<file path="src/rtl/hls_bus_pkg.sv">
// Shared definitions for the HLS bus arbiter: command packing, field offsets, FSM encoding.
// Payload is packed {address, data, mask[3:0], write, uncached, size[2:0], last}, LSB first from last.
package hls_bus_pkg;

  localparam int LAST_BIT     = 0;
  localparam int SIZE_LSB     = 1;
  localparam int UNCACHED_BIT = 4;
  localparam int WRITE_BIT    = 5;
  localparam int MASK_LSB     = 6;
  localparam int DATA_LSB     = 10;

  function automatic int cmd_w(input int addr_w, input int data_w);
    return addr_w + data_w + 10;
  endfunction

  // Address sits directly above the data field, so its offset depends on the data width.
  function automatic int addr_lsb(input int data_w);
    return DATA_LSB + data_w;
  endfunction

  typedef enum logic [1:0] {
    IDLE = 2'd0,
    OWN0 = 2'd1,
    OWN1 = 2'd2
  } arb_state_t;

endpackage

</file>
<file path="src/rtl/hls_bus_arbiter_id_fifo.sv">
// In-order 1-bit ID FIFO recording which master owns each outstanding read.
// Push visible at head next cycle; push ignored when full, pop ignored when empty.
module hls_id_fifo #(
  parameter int DEPTH = 4
) (
  input  logic clk,
  input  logic rst,
  input  logic push,
  input  logic push_id,
  input  logic pop,
  output logic full,
  output logic empty,
  output logic head
);

  localparam int AW = $clog2(DEPTH);

  logic [DEPTH-1:0] mem;
  logic [AW-1:0]    wr_ptr;
  logic [AW-1:0]    rd_ptr;
  logic [AW:0]      count;
  logic             do_push;
  logic             do_pop;

  assign do_push = push & ~full;
  assign do_pop  = pop & ~empty;

  // DEPTH is a power of two, so the pointers wrap by plain overflow.
  always_ff @(posedge clk or posedge rst) begin
    if (rst) begin
      mem    <= '0;
      wr_ptr <= '0;
      rd_ptr <= '0;
      count  <= '0;
    end else begin
      if (do_push) begin
        mem[wr_ptr] <= push_id;
        wr_ptr      <= wr_ptr + 1'b1;
      end
      if (do_pop) begin
        rd_ptr <= rd_ptr + 1'b1;
      end
      case ({do_push, do_pop})
        2'b10:   count <= count + 1'b1;
        2'b01:   count <= count - 1'b1;
        default: count <= count;
      endcase
    end
  end

  assign full  = (count == (AW+1)'(DEPTH));
  assign empty = (count == '0);
  assign head  = mem[rd_ptr];

endmodule

</file>
<file path="src/rtl/hls_bus_arbiter.sv">
// Round-robin 2:1 arbiter onto the HLS cmd/rsp bus with write-burst lock and in-order read ID tracking.
// Grant takes one IDLE cycle, then cmd and rsp paths are combinational; reads stall while the ID FIFO is full.
module hls_bus_arbiter
  import hls_bus_pkg::*;
#(
  parameter int DATA_WIDTH      = 32,
  parameter int DATA_ADDR_WIDTH = 32,
  parameter int ID_FIFO_DEPTH   = 4,
  localparam int CMD_W          = cmd_w(DATA_ADDR_WIDTH, DATA_WIDTH)
) (
  input  logic                  clk,
  input  logic                  rst,
  input  logic                  m0_cmd_valid,
  output logic                  m0_cmd_ready,
  input  logic [CMD_W-1:0]      m0_cmd_payload,
  output logic                  m0_rsp_valid,
  output logic [DATA_WIDTH-1:0] m0_rsp_data,
  output logic                  m0_rsp_last,
  input  logic                  m1_cmd_valid,
  output logic                  m1_cmd_ready,
  input  logic [CMD_W-1:0]      m1_cmd_payload,
  output logic                  m1_rsp_valid,
  output logic [DATA_WIDTH-1:0] m1_rsp_data,
  output logic                  m1_rsp_last,
  output logic                  io_bus_cmd_valid,
  input  logic                  io_bus_cmd_ready,
  output logic [CMD_W-1:0]      io_bus_cmd_payload,
  input  logic                  io_bus_rsp_valid,
  input  logic [DATA_WIDTH-1:0] io_bus_rsp_payload_data,
  input  logic                  io_bus_rsp_payload_last,
  output logic                  err_orphan_rsp
);

  arb_state_t       state;
  logic             rr;
  logic [CMD_W-1:0] sel_payload;
  logic             own_valid;
  logic             blk;
  logic             fire;
  logic             push;
  logic             pop;
  logic             id_full;
  logic             id_empty;
  logic             id_head;

  assign sel_payload = (state == OWN1) ? m1_cmd_payload : m0_cmd_payload;
  assign own_valid   = ((state == OWN0) & m0_cmd_valid) | ((state == OWN1) & m1_cmd_valid);

  // Reads must not issue without a free ID slot; writes get no response so never stall.
  assign blk = ~sel_payload[WRITE_BIT] & id_full;

  assign io_bus_cmd_valid   = own_valid & ~blk;
  assign io_bus_cmd_payload = sel_payload;
  assign m0_cmd_ready       = (state == OWN0) & io_bus_cmd_ready & ~blk;
  assign m1_cmd_ready       = (state == OWN1) & io_bus_cmd_ready & ~blk;

  assign fire = io_bus_cmd_valid & io_bus_cmd_ready;
  assign push = fire & ~sel_payload[WRITE_BIT] & sel_payload[LAST_BIT];
  assign pop  = io_bus_rsp_valid & io_bus_rsp_payload_last & ~id_empty;

  assign m0_rsp_valid = io_bus_rsp_valid & ~id_empty & ~id_head;
  assign m1_rsp_valid = io_bus_rsp_valid & ~id_empty & id_head;
  assign m0_rsp_data  = io_bus_rsp_payload_data;
  assign m1_rsp_data  = io_bus_rsp_payload_data;
  assign m0_rsp_last  = io_bus_rsp_payload_last;
  assign m1_rsp_last  = io_bus_rsp_payload_last;

  // rr holds the last granted master; on a tie the other one wins.
  always_ff @(posedge clk or posedge rst) begin
    if (rst) begin
      state <= IDLE;
      rr    <= 1'b1;
    end else begin
      case (state)
        IDLE: begin
          if (m0_cmd_valid && (!m1_cmd_valid || rr)) begin
            state <= OWN0;
            rr    <= 1'b0;
          end else if (m1_cmd_valid) begin
            state <= OWN1;
            rr    <= 1'b1;
          end
        end
        OWN0, OWN1: begin
          if (fire && sel_payload[LAST_BIT]) begin
            state <= IDLE;
          end
        end
        default: state <= IDLE;
      endcase
    end
  end

  always_ff @(posedge clk or posedge rst) begin
    if (rst) begin
      err_orphan_rsp <= 1'b0;
    end else if (io_bus_rsp_valid && id_empty) begin
      err_orphan_rsp <= 1'b1;
    end
  end

  hls_id_fifo #(
    .DEPTH(ID_FIFO_DEPTH)
  ) u_id_fifo (
    .clk    (clk),
    .rst    (rst),
    .push   (push),
    .push_id(state == OWN1),
    .pop    (pop),
    .full   (id_full),
    .empty  (id_empty),
    .head   (id_head)
  );

endmodule

</file>
<file path="config.mk">
export PLATFORM = asap7
export DESIGN_NAME = hls_bus_arbiter
export DESIGN_NICKNAME = d
export VERILOG_FILES = /design/src/rtl/hls_bus_pkg.sv /design/src/rtl/hls_bus_arbiter_id_fifo.sv /design/src/rtl/hls_bus_arbiter.sv
export SDC_FILE = /design/constraint.sdc
export NUM_CORES = 1
export LEC_CHECK = 0
export BUFFER_PORTS_ARGS = -buffer_cell BUFx2_ASAP7_75t_R
export CORE_ASPECT_RATIO = 1.4
export CORE_UTILIZATION = 36
export CORNER = WC
export CTS_BUF_LIST = BUFx2_ASAP7_75t_R
export DETAILED_ROUTE_END_ITERATION = 8
export PLACE_DENSITY = 0.86
export SYNTH_ARGS = -nofsm -noshare
export SYNTH_HDL_FRONTEND = slang
export SYNTH_SLANG_ARGS = --single-unit
</file>
<file path="constraint.sdc">
# times in ps, capacitances in fF
create_clock -name clk -period 530 [get_ports clk]
set_clock_uncertainty 10 [all_clocks]
set_input_delay 0 -clock clk [delete_from_list [all_inputs] [get_ports clk]]
set_output_delay 0 -clock clk [all_outputs]
set_load 2 [all_outputs]
</file>
==> results of run 1 <==
[state kept, by name (all words and copies together) (netlist names)]
signal            count
err_orphan_rsp        1
rr                    1
state                 2
u_id_fifo.count       3
u_id_fifo.mem         4
u_id_fifo.rd_ptr      2
u_id_fifo.wr_ptr      2
[repair_timing]
item | 4_1_cts | 5_1_grt
endpoints found under the hold margin | 82 | 0
hold buffers | 43 | 0
setup buffers | 0 | 0
[final cells by class]
type	count	area, um2	area share, %
timing repair buffer	285	20.9	40.5
multi-input combinational	216	20.8	40.2
sequential	15	5.69	11.0
tap	84	2.45	4.74
inverter	19	0.889	1.72
tie	15	0.656	1.27
clock buffer	4	0.292	0.564
[worst min-delay path, stage by stage]
cell	delay, ps
BUFx2	19
BUFx2	30
AND3x1	40
OAI21x1	15
[metrics by stage]
| stage | util, % | total power, uW |
|---|---|---|
| 5_1_grt | 55.2 | 464 |
| 3_5_place_dp | 51.5 | 420 |
| 3_3_place_gp | 51.5 | 415 |
| 4_1_cts | 55.2 | 446 |
| 2_1_floorplan | - | 333 |
| 6_report | 55.2 | 447 |
[final timing paths]
kind                                      from                endpoint  slack (ps)  cells past startpoint
worst max-delay path                  state[1]  io_bus_cmd_payload[20]           5                      5
worst min-delay path              m0_cmd_valid                      rr           3                      4
worst max register to register        state[0]        u_id_fifo.mem[1]          68                      5
worst min register to register  err_orphan_rsp          err_orphan_rsp          71                      1
max in group asynchronous                  rst                      rr         391                      4
min in group asynchronous                  rst                state[0]          24                      4
[power by group]
group | internal [uW] | total, uW | switching (uW)
Combinational | 181 | 371 | 190
Clock | 5.97 | 14.3 | 8.36
Sequential | 42.0 | 61.4 | 19.4
Total | 229 | 447 | 218
[placed cells by master, fill, tap and decap left out]
cell type    count
AO21x2           2
OAI21x1          4
AND2x2           7
AOI211x1         1
OA21x2           3
AND5x1           1
AND2x4           1
TIEHIx1         15
OR3x1            2
DFFASRHQNx1     15
BUFx2          285
BUFx5            3
NAND2x1          6
AOI21x1          3
INVx2            2
AND3x1          81
AO32x1           2
NOR2x1           3
AND3x4           2
AOI221x1         2
INVx1           16
BUFx3            1
AND4x1           4
AO21x1          78
XNOR2x2          5
OA211x2          3
NAND3x1          5
INVx3            1
AND4x2           1
[logic make-up after synthesis]
logic type	Yosys count
buffers and inverters	117
DFF	15
and+or+nand+nor	113
AOI/OAI and AO/OA	98
xor gates and xnor gates	5
other	1
[metal layers]
layer | track usage (%) | share of wire (%)
M2 | 21.1 | 29
M6 | 0 | 0
M4 | 12.6 | 24
M3 | 19.5 | 38
M5 | 4.68 | 9.3
M7 | 0 | 0
==> results.cfg, run 1 <==
[cts]
htree_levels = 1
clkTransAtPathRegs_ps = 43
cts-buffers-inserted = 3
cts_tree = built
cts.sinks = 15
cts_buffer_depth = 2
ctsResizeCount = 0
clk-insertion-delay-late_ps = 63
clk_root_buffer_cell = BUFx2

[global_routing]
grt_max_degree = 77
grt_pass1_vias = 3936
grt_usage_pct = 11.6
overflow = 0
grt_pass1_wl_um = 2090

[setup_path]
crit_slowest_cell = DFFASRHQNx1
cp_num_buf_inv = 3
crit_type = register to primary output
cp.arrival_ps = 515
end_kind = primary output
cp.required_ps = 520
path_delay_family = flip-flops
start_kind = register
slowest_delay_ps = 148
worstPathCellList = INVx3, BUFx5, AND3x1, AO21x1, BUFx2
cp_max_fo = 76

[die]
fp.dieW_um = 10.3
die-area_um2 = 141
die_h_um = 13.6
row_count = 42
ioPinCount = 333
initial_utilization_pct = 37.2
coreArea_um2 = 93.7

[logic_synthesis]
ys_seq_elements = 15
avgSynthCellArea_um2 = 0.0998
ys_types = 29
synth-compound-area-share_pct = 26.7
async_flop_share_pct = 100
synth_cells = 349
synth_top_area_share_pct = 20.3
synth_area_leader_cell = AND3x1
synthSimpleGateAreaFrac_pct = 30.6
synth_common_cells = 93 x BUFx2, 81 x AND3x1, 78 x AO21x1
synth.most_common_cell = BUFx2
synthTopCellsByArea = AND3x1 20%, AO21x1 20%, BUFx2 19%
yosysWarnings = 1
syn-cell-area_um2 = 34.8
synth_ff_type = DFFASRHQNx1
synth_xor_area_share_pct = 2.30
synth_comb_area_leader = simple AND/OR/NAND/NOR gates
synthAdderAreaFrac_pct = 0
synth-seq-area-share_pct = 16.3

[placement]
gp_congestion = 0.582
numPortBuffers = 236
pre_cts_slack_ps = 70.9
dp_hpwl_um = 1170
dp.cells = 591
placed_area_um2 = 48.2

[timing]
maxSlewViolCount = 0
rsz0062_at_grt = no
fmax_ghz = 1.91
finalSetupViolations = 0
fin_ws_ps = 5.27
relSlewSlack_pct = 21.1
hold_viol = 0
finalCritPeriodShare_pct = 99.0
min_period_ps = 525
fin_setup_tns_ps = 0
hold_ws_ps = 3.38
worstMarginPinSlew_ps = 253

[drt]
wirelength_um = 1440
drc = 0
dr_wl_m3_um = 545
drt_iter0_drc = 183
vias = 4097
m4_length_um = 344
m2_length_um = 419
dr.pass1.iters = 4
ant_nets = 0
wire_per_inst_um = 2.26
drt-vias-per-instance = 6.42

[pwr]
p_leak_uw = 0.559
powerDensity_nw_per_um2 = 8650
irDropWorstVdd_mv = 2.83

[finish]
drive_gt1_share_pct = 57.0
area_delta_synth_final_pct = 48.3
diodes = 0
final_cells = 638
fillers = 483
postLayoutCellArea_um2 = 51.7
nets = 742

[hold_path]
holdCritPathClass = input port to register

[status]
status = finished, final reports clean

[job]
maxCapViolCount = 0
(Power assumes the default switching activity.)
==> run 2, diff against run 1 <==
Settings changed: CTS_BUF_LIST BUFx2_ASAP7_75t_R to BUFx8_ASAP7_75t_R, MAX_ROUTING_LAYER set to M5.
==> run 2 against run 1 <==
Compared with the run above:
- critical endpoint is now io_bus_cmd_payload[27]
- die area unchanged
- count of clock-buffer cells in the layout fell by 1
- via count rose by 1.8%
- maximum frequency grew 3.4%
- sequential power grew 1%
- total power up 2.4%
- non-clock buffer count shrank 2
==> results.cfg, run 2 (synthesis results as in run 1) <==
[timing]
fmax_ghz = 1.97
hold_viol = 0
fin_ws_ps = 22.3
finalSetupViolations = 0
finalCritPeriodShare_pct = 95.8
maxSlewViolCount = 0
rsz0062_at_grt = no
worstMarginPinSlew_ps = 273
fin_setup_tns_ps = 0
relSlewSlack_pct = 14.8
min_period_ps = 508

[setup_path]
worstRegToRegCells = 4
end_kind = primary output
start_kind = register
cp.arrival_ps = 498
r2r-end = u_id_fifo.mem[2]
crit_type = register to primary output
cp_max_fo = 76
cp.required_ps = 520
ff2ff_setup_slack_ps = 58
reg2reg_from = state[0]

[drt]
m4_length_um = 339
ant_nets = 0
drt_iter0_drc = 164
drt-vias-per-instance = 6.56
vias = 4169
dr.pass1.iters = 4
dr_wl_m3_um = 563
drc = 0
m2_length_um = 424
wirelength_um = 1460
wire_per_inst_um = 2.29

[cts]
cts-buffers-inserted = 3
cts_tree = built
cts.sinks = 15
clk-insertion-delay-late_ps = 61
cts_buffer_depth = 2
clk_root_buffer_cell = BUFx8
clkTransAtPathRegs_ps = 19
htree_levels = 1
ctsResizeCount = 0

[die]
die_h_um = 13.6
initial_utilization_pct = 37.2
ioPinCount = 333
coreArea_um2 = 93.7
die-area_um2 = 141
row_count = 42
fp.dieW_um = 10.3

[finish]
largestRegisters = u_id_fifo.mem x4, u_id_fifo.count x3
largest_register = u_id_fifo.mem
area_delta_synth_final_pct = 48.7
final_common_cell = BUFx2
diodes = 0
nets = 740
largest_reg_flops = 4
final_cell_mix = 279 x BUFx2, 81 x AND3x1, 78 x AO21x1, 17 x INVx1
drive_gt1_share_pct = 56.7
fillers = 483

[global_routing]
grt_usage_pct = 15.1
grt_pass1_wl_um = 2110
grt_max_degree = 77
overflow = 0
grt_pass1_vias = 3982

[pwr]
internal-power_uw = 238
p_leak_uw = 0.564
comb_power_share_pct = 81.2
irDropWorstVdd_mv = 2.87
total_power_uw = 458
p_sw_uw = 219
p_clk_share_pct = 5.3
swShare_pct = 47.8
powerDensity_nw_per_um2 = 8830
power_frac_seq_pct = 13.5

[placement]
dp_hpwl_um = 1180
pre_cts_slack_ps = 56.9
gp_congestion = 0.617
numPortBuffers = 236

[job]
maxCapViolCount = 0

[hold_path]
holdCritPathClass = input port to async pin

[status]
status = finished, final reports clean
run 2: repair_timing:
| item | 4_1_cts | 5_1_grt |
|---|---|---|
| hold buffers | 41 | 0 |
| hold endpoints to repair | 82 | 0 |
| setup buffers | 0 | 0 |
run 2: final cells by class:
class / count / area (um2) / share of cell area, %
multi-input cells: 216 / 20.8 / 40.1
inverters: 19 / 0.889 / 1.72
tie cells: 15 / 0.656 / 1.27
clock buffers: 3 / 0.525 / 1.01
well taps: 84 / 2.45 / 4.73
repair buffers: 283 / 20.8 / 40.1
flip-flops and latches: 15 / 5.69 / 11.0
clock inverters: 1 / 0.0437 / 0.0844
run 2: power groups by stage:
stage / logic (uW) / registers, uW / clock network (uW)
after floorplan: 282 / 50.4 / 0
after global placement: 354 / 61.3 / 0
after detailed placement: 358 / 62.5 / 0
after CTS: 371 / 61.9 / 24.0
after global routing: 387 / 63.2 / 25.0
final: 372 / 62.0 / 24.1
run 2: critical path: stages (launching register included):
cell,delay [ps]
DFFASRHQNx1,140
INVx3,32
BUFx5,83
AND3x1,71
AO21x1,30
BUFx2,34
run 2: per-stage QoR:
step                      area, um2  util [%]  instances  hold WS, ps
after floorplan                35.4         -        363        -5.34
after global placement         48.2      51.5        591        -9.93
after detailed placement       48.2      51.5        591        -9.93
after CTS                      51.8      55.3        636         10.1
after global routing           51.8      55.3        636         13.0
final                          51.8      55.3        636         9.58
run 2: worst max-delay path by stage:
stage	from	end	slack (ps)
3_3_place_gp	state[0]	u_id_fifo.mem[2]	68
2_1_floorplan	state[0]	u_id_fifo.wr_ptr[1]	128
4_1_cts	state[0]	m1_cmd_ready	25
5_1_grt	state[0]	m1_cmd_ready	12
6_report	state[1]	io_bus_cmd_payload[27]	22
3_5_place_dp	state[0]	u_id_fifo.mem[2]	57
run 2: per-layer routing:
layer / GRT usage (%) / up-vias / share of wire [%]
M2: 21.4 / 2002 / 29
M4: 12.3 / 152 / 23
M1: - / 1532 / -
M3: 19.9 / 483 / 39
M5: 4.35 / 0 / 8.8
M6: - / 0 / 0
M7: - / - / 0
==> run 3, diff against run 2 <==
Settings changed: CTS_CLUSTER_DIAMETER set to 20, SYNTH_HIERARCHICAL set to 1, SYNTH_MINIMUM_KEEP_SIZE set to 0.
==> run 3 against run 2 <==
Compared with the run above:
- clock power increased by 2%
- critical endpoint is now u_id_fifo/count[2]
- worst hold slack improved by 5.8 ps
- critical path depth increased by 4
- first-iteration DRC count increased by 9.8%
- count of clock-buffer cells in the layout unchanged
- largest power group unchanged
- combinational power decreased by 29%
- critical path type is now register to register
- core utilization about the same
- global-route usage increased by 0.24 points
- final area about the same
- sequential cell count unchanged
- sequential share of layout area about the same
==> results.cfg, run 3 <==
[timing]
min_period_ps = 502
fin_ws_ps = 27.6
rsz0062_at_grt = no
fmax_ghz = 1.99
worstMarginPinSlew_ps = 208
finalSetupViolations = 0
maxSlewViolCount = 0
relSlewSlack_pct = 35.0
finalCritPeriodShare_pct = 94.8
fin_setup_tns_ps = 0
hold_viol = 0

[die]
row_count = 42
die_h_um = 13.6
coreArea_um2 = 93.7
initial_utilization_pct = 37.0
die-area_um2 = 140
fp.dieW_um = 10.3
ioPinCount = 333

[pwr]
powerDensity_nw_per_um2 = 6550
irDropWorstVdd_mv = 2.71
p_leak_uw = 0.595

[global_routing]
grt_usage_pct = 15.4
overflow = 0
grt_max_degree = 76
grt_pass1_vias = 4164
grt_pass1_wl_um = 2130

[setup_path]
cp.required_ps = 575
cp_max_fo = 6
worstRegToRegCells = 9
ff2ff_setup_slack_ps = 28
cp.arrival_ps = 547
start_kind = register
r2r-end = u_id_fifo/count[2]
end_kind = register
crit_type = register to register
reg2reg_from = u_id_fifo/count[1]

[logic_synthesis]
ys_types = 31
synth.most_common_cell = AND3x1
synth_ff_type = DFFASRHQNx1
synth_area_leader_cell = AND3x1
synth_top_area_share_pct = 22.2
avgSynthCellArea_um2 = 0.0983
synthTopCellsByArea = AND3x1 22%, AO21x1 21%, BUFx2 16%
synth_cells = 353
async_flop_share_pct = 100
synth-seq-area-share_pct = 16.4
ys_seq_elements = 15
syn-cell-area_um2 = 34.7
yosysWarnings = 33
synth_common_cells = 88 x AND3x1, 83 x AO21x1, 78 x BUFx2

[finish]
multiInputGateArea_um2 = 20.3
nets = 750
final_common_cell = BUFx2
fillers = 500
area_delta_synth_final_pct = 49.2
largest_register = u_id_fifo/mem
drive_gt1_share_pct = 56.6
final_cell_mix = 284 x BUFx2, 88 x AND3x1, 83 x AO21x1, 20 x INVx1
diodes = 0
final-seq-area_um2 = 5.69
largestRegisters = u_id_fifo/mem x4, u_id_fifo/count x3
largest_reg_flops = 4

[job]
maxCapViolCount = 0

[drt]
wirelength_um = 1450
wire_per_inst_um = 2.24
vias = 4212
ant_nets = 0
dr.pass1.iters = 5
drt_iter0_drc = 180
drc = 0
drt-vias-per-instance = 6.52

[cts]
ctsResizeCount = 0
clkTransAtPathRegs_ps = 20
cts.sinks = 15
cts_buffer_depth = 2
cts_tree = built
cts-buffers-inserted = 3
htree_levels = 1
clk-insertion-delay-late_ps = 61
clk_root_buffer_cell = BUFx8
postCtsSetupBuffers = 0

[placement]
numPortBuffers = 236
gp_congestion = 0.620
pre_cts_slack_ps = 31.3
dp_hpwl_um = 1150

[status]
status = finished, final reports clean

[hold_path]
holdCritPathClass = input port to async pin
[run 3: cell types whose count changed in the layout (fill, tap and decap cells not counted), moves of 3 or more]
cell	before	now
NAND3x1	5	0
BUFx2	279	284
AND3x1	81	88
AND2x2	7	3
INVx1	17	20
OR4x1	0	5
AO21x1	78	83
[run 3: routing by layer]
metal | up-vias | track usage, % | wire (um)
M1 | 1558 | - | -
M2 | 1987 | 22.1 | 411
M3 | 460 | 21.4 | 595
M4 | 207 | 7.60 | 258
M5 | 0 | 7.66 | 179
M6 | 0 | - | 0
M7 | - | - | 0
[run 3: how the worst max path moves through the flow]
stage	start	end	slack (ps)	depth (start not counted)
5_1_grt	u_id_fifo/count[1]	u_id_fifo/count[2]	14	9
4_1_cts	u_id_fifo/count[1]	u_id_fifo/count[2]	30	9
6_report	u_id_fifo/count[1]	u_id_fifo/count[2]	28	9
2_1_floorplan	u_id_fifo/count[1]	u_id_fifo/count[2]	9	10
3_3_place_gp	u_id_fifo/count[0]	u_id_fifo/count[1]	39	10
3_5_place_dp	u_id_fifo/count[1]	u_id_fifo/count[2]	31	9
[run 3: layout make-up]
class                   instances  share of cell area (%)
repair buffers                287                    40.6
multi-input cells             218                    39.2
flip-flops and latches         15                    11.0
well taps                      84                    4.73
inverters                      23                    2.11
tie cells                      15                    1.27
clock buffers                   3                    1.01
clock inverters                 1                   0.113
[run 3: what timing repair did]
item                                    4_1_cts  5_1_grt
hold endpoints to repair                     83        0
hold buffers                                 42        0
endpoints found under the setup margin        0        0
[run 3: metrics by stage]
stage | hold WS (ps) | util (%) | cell area [um2] | std cells | power (uW)
2_1_floorplan | -24.9 | - | 35.3 | 366 | 249
3_3_place_gp | -9.93 | 51.4 | 48.1 | 600 | 298
3_5_place_dp | -9.93 | 51.4 | 48.1 | 600 | 302
4_1_cts | 14.3 | 55.3 | 51.8 | 646 | 338
5_1_grt | 17.2 | 55.3 | 51.8 | 646 | 352
6_report | 15.3 | 55.3 | 51.8 | 646 | 339
[run 3: cell families (layout without fill, tap and decap cells)]
logic type             Yosys count  count (layout)  synth area share (%)
other                            2              15                 0.252
XOR/XNOR                         4               4                  1.85
flip-flops                      15              15                  16.4
AO/OA/AOI/OAI                  101             101                  27.3
AND/OR/NAND/NOR                113             113                  29.4
buffers and inverters          118             314                  24.8
[run 3: critical path, stage by stage (launching register included)]
cell	delay (ps)
DFFASRHQNx1	107
NAND2x2	39
NOR2x1	22
INVx1	22
OR4x1	41
AND4x1	62
AND2x4	42
INVx1	18
OR5x1	73
OA211x2	59
[run 3: power by group]
group / total, uW / switching (uW) / internal [uW] / leakage (uW)
combinational: 265 / 140 / 124 / 0.549
sequential: 49.7 / 12.3 / 37.4 / 0.0349
clock: 24.7 / 9.25 / 15.4 / 0.0106
total: 339 / 162 / 177 / 0.595
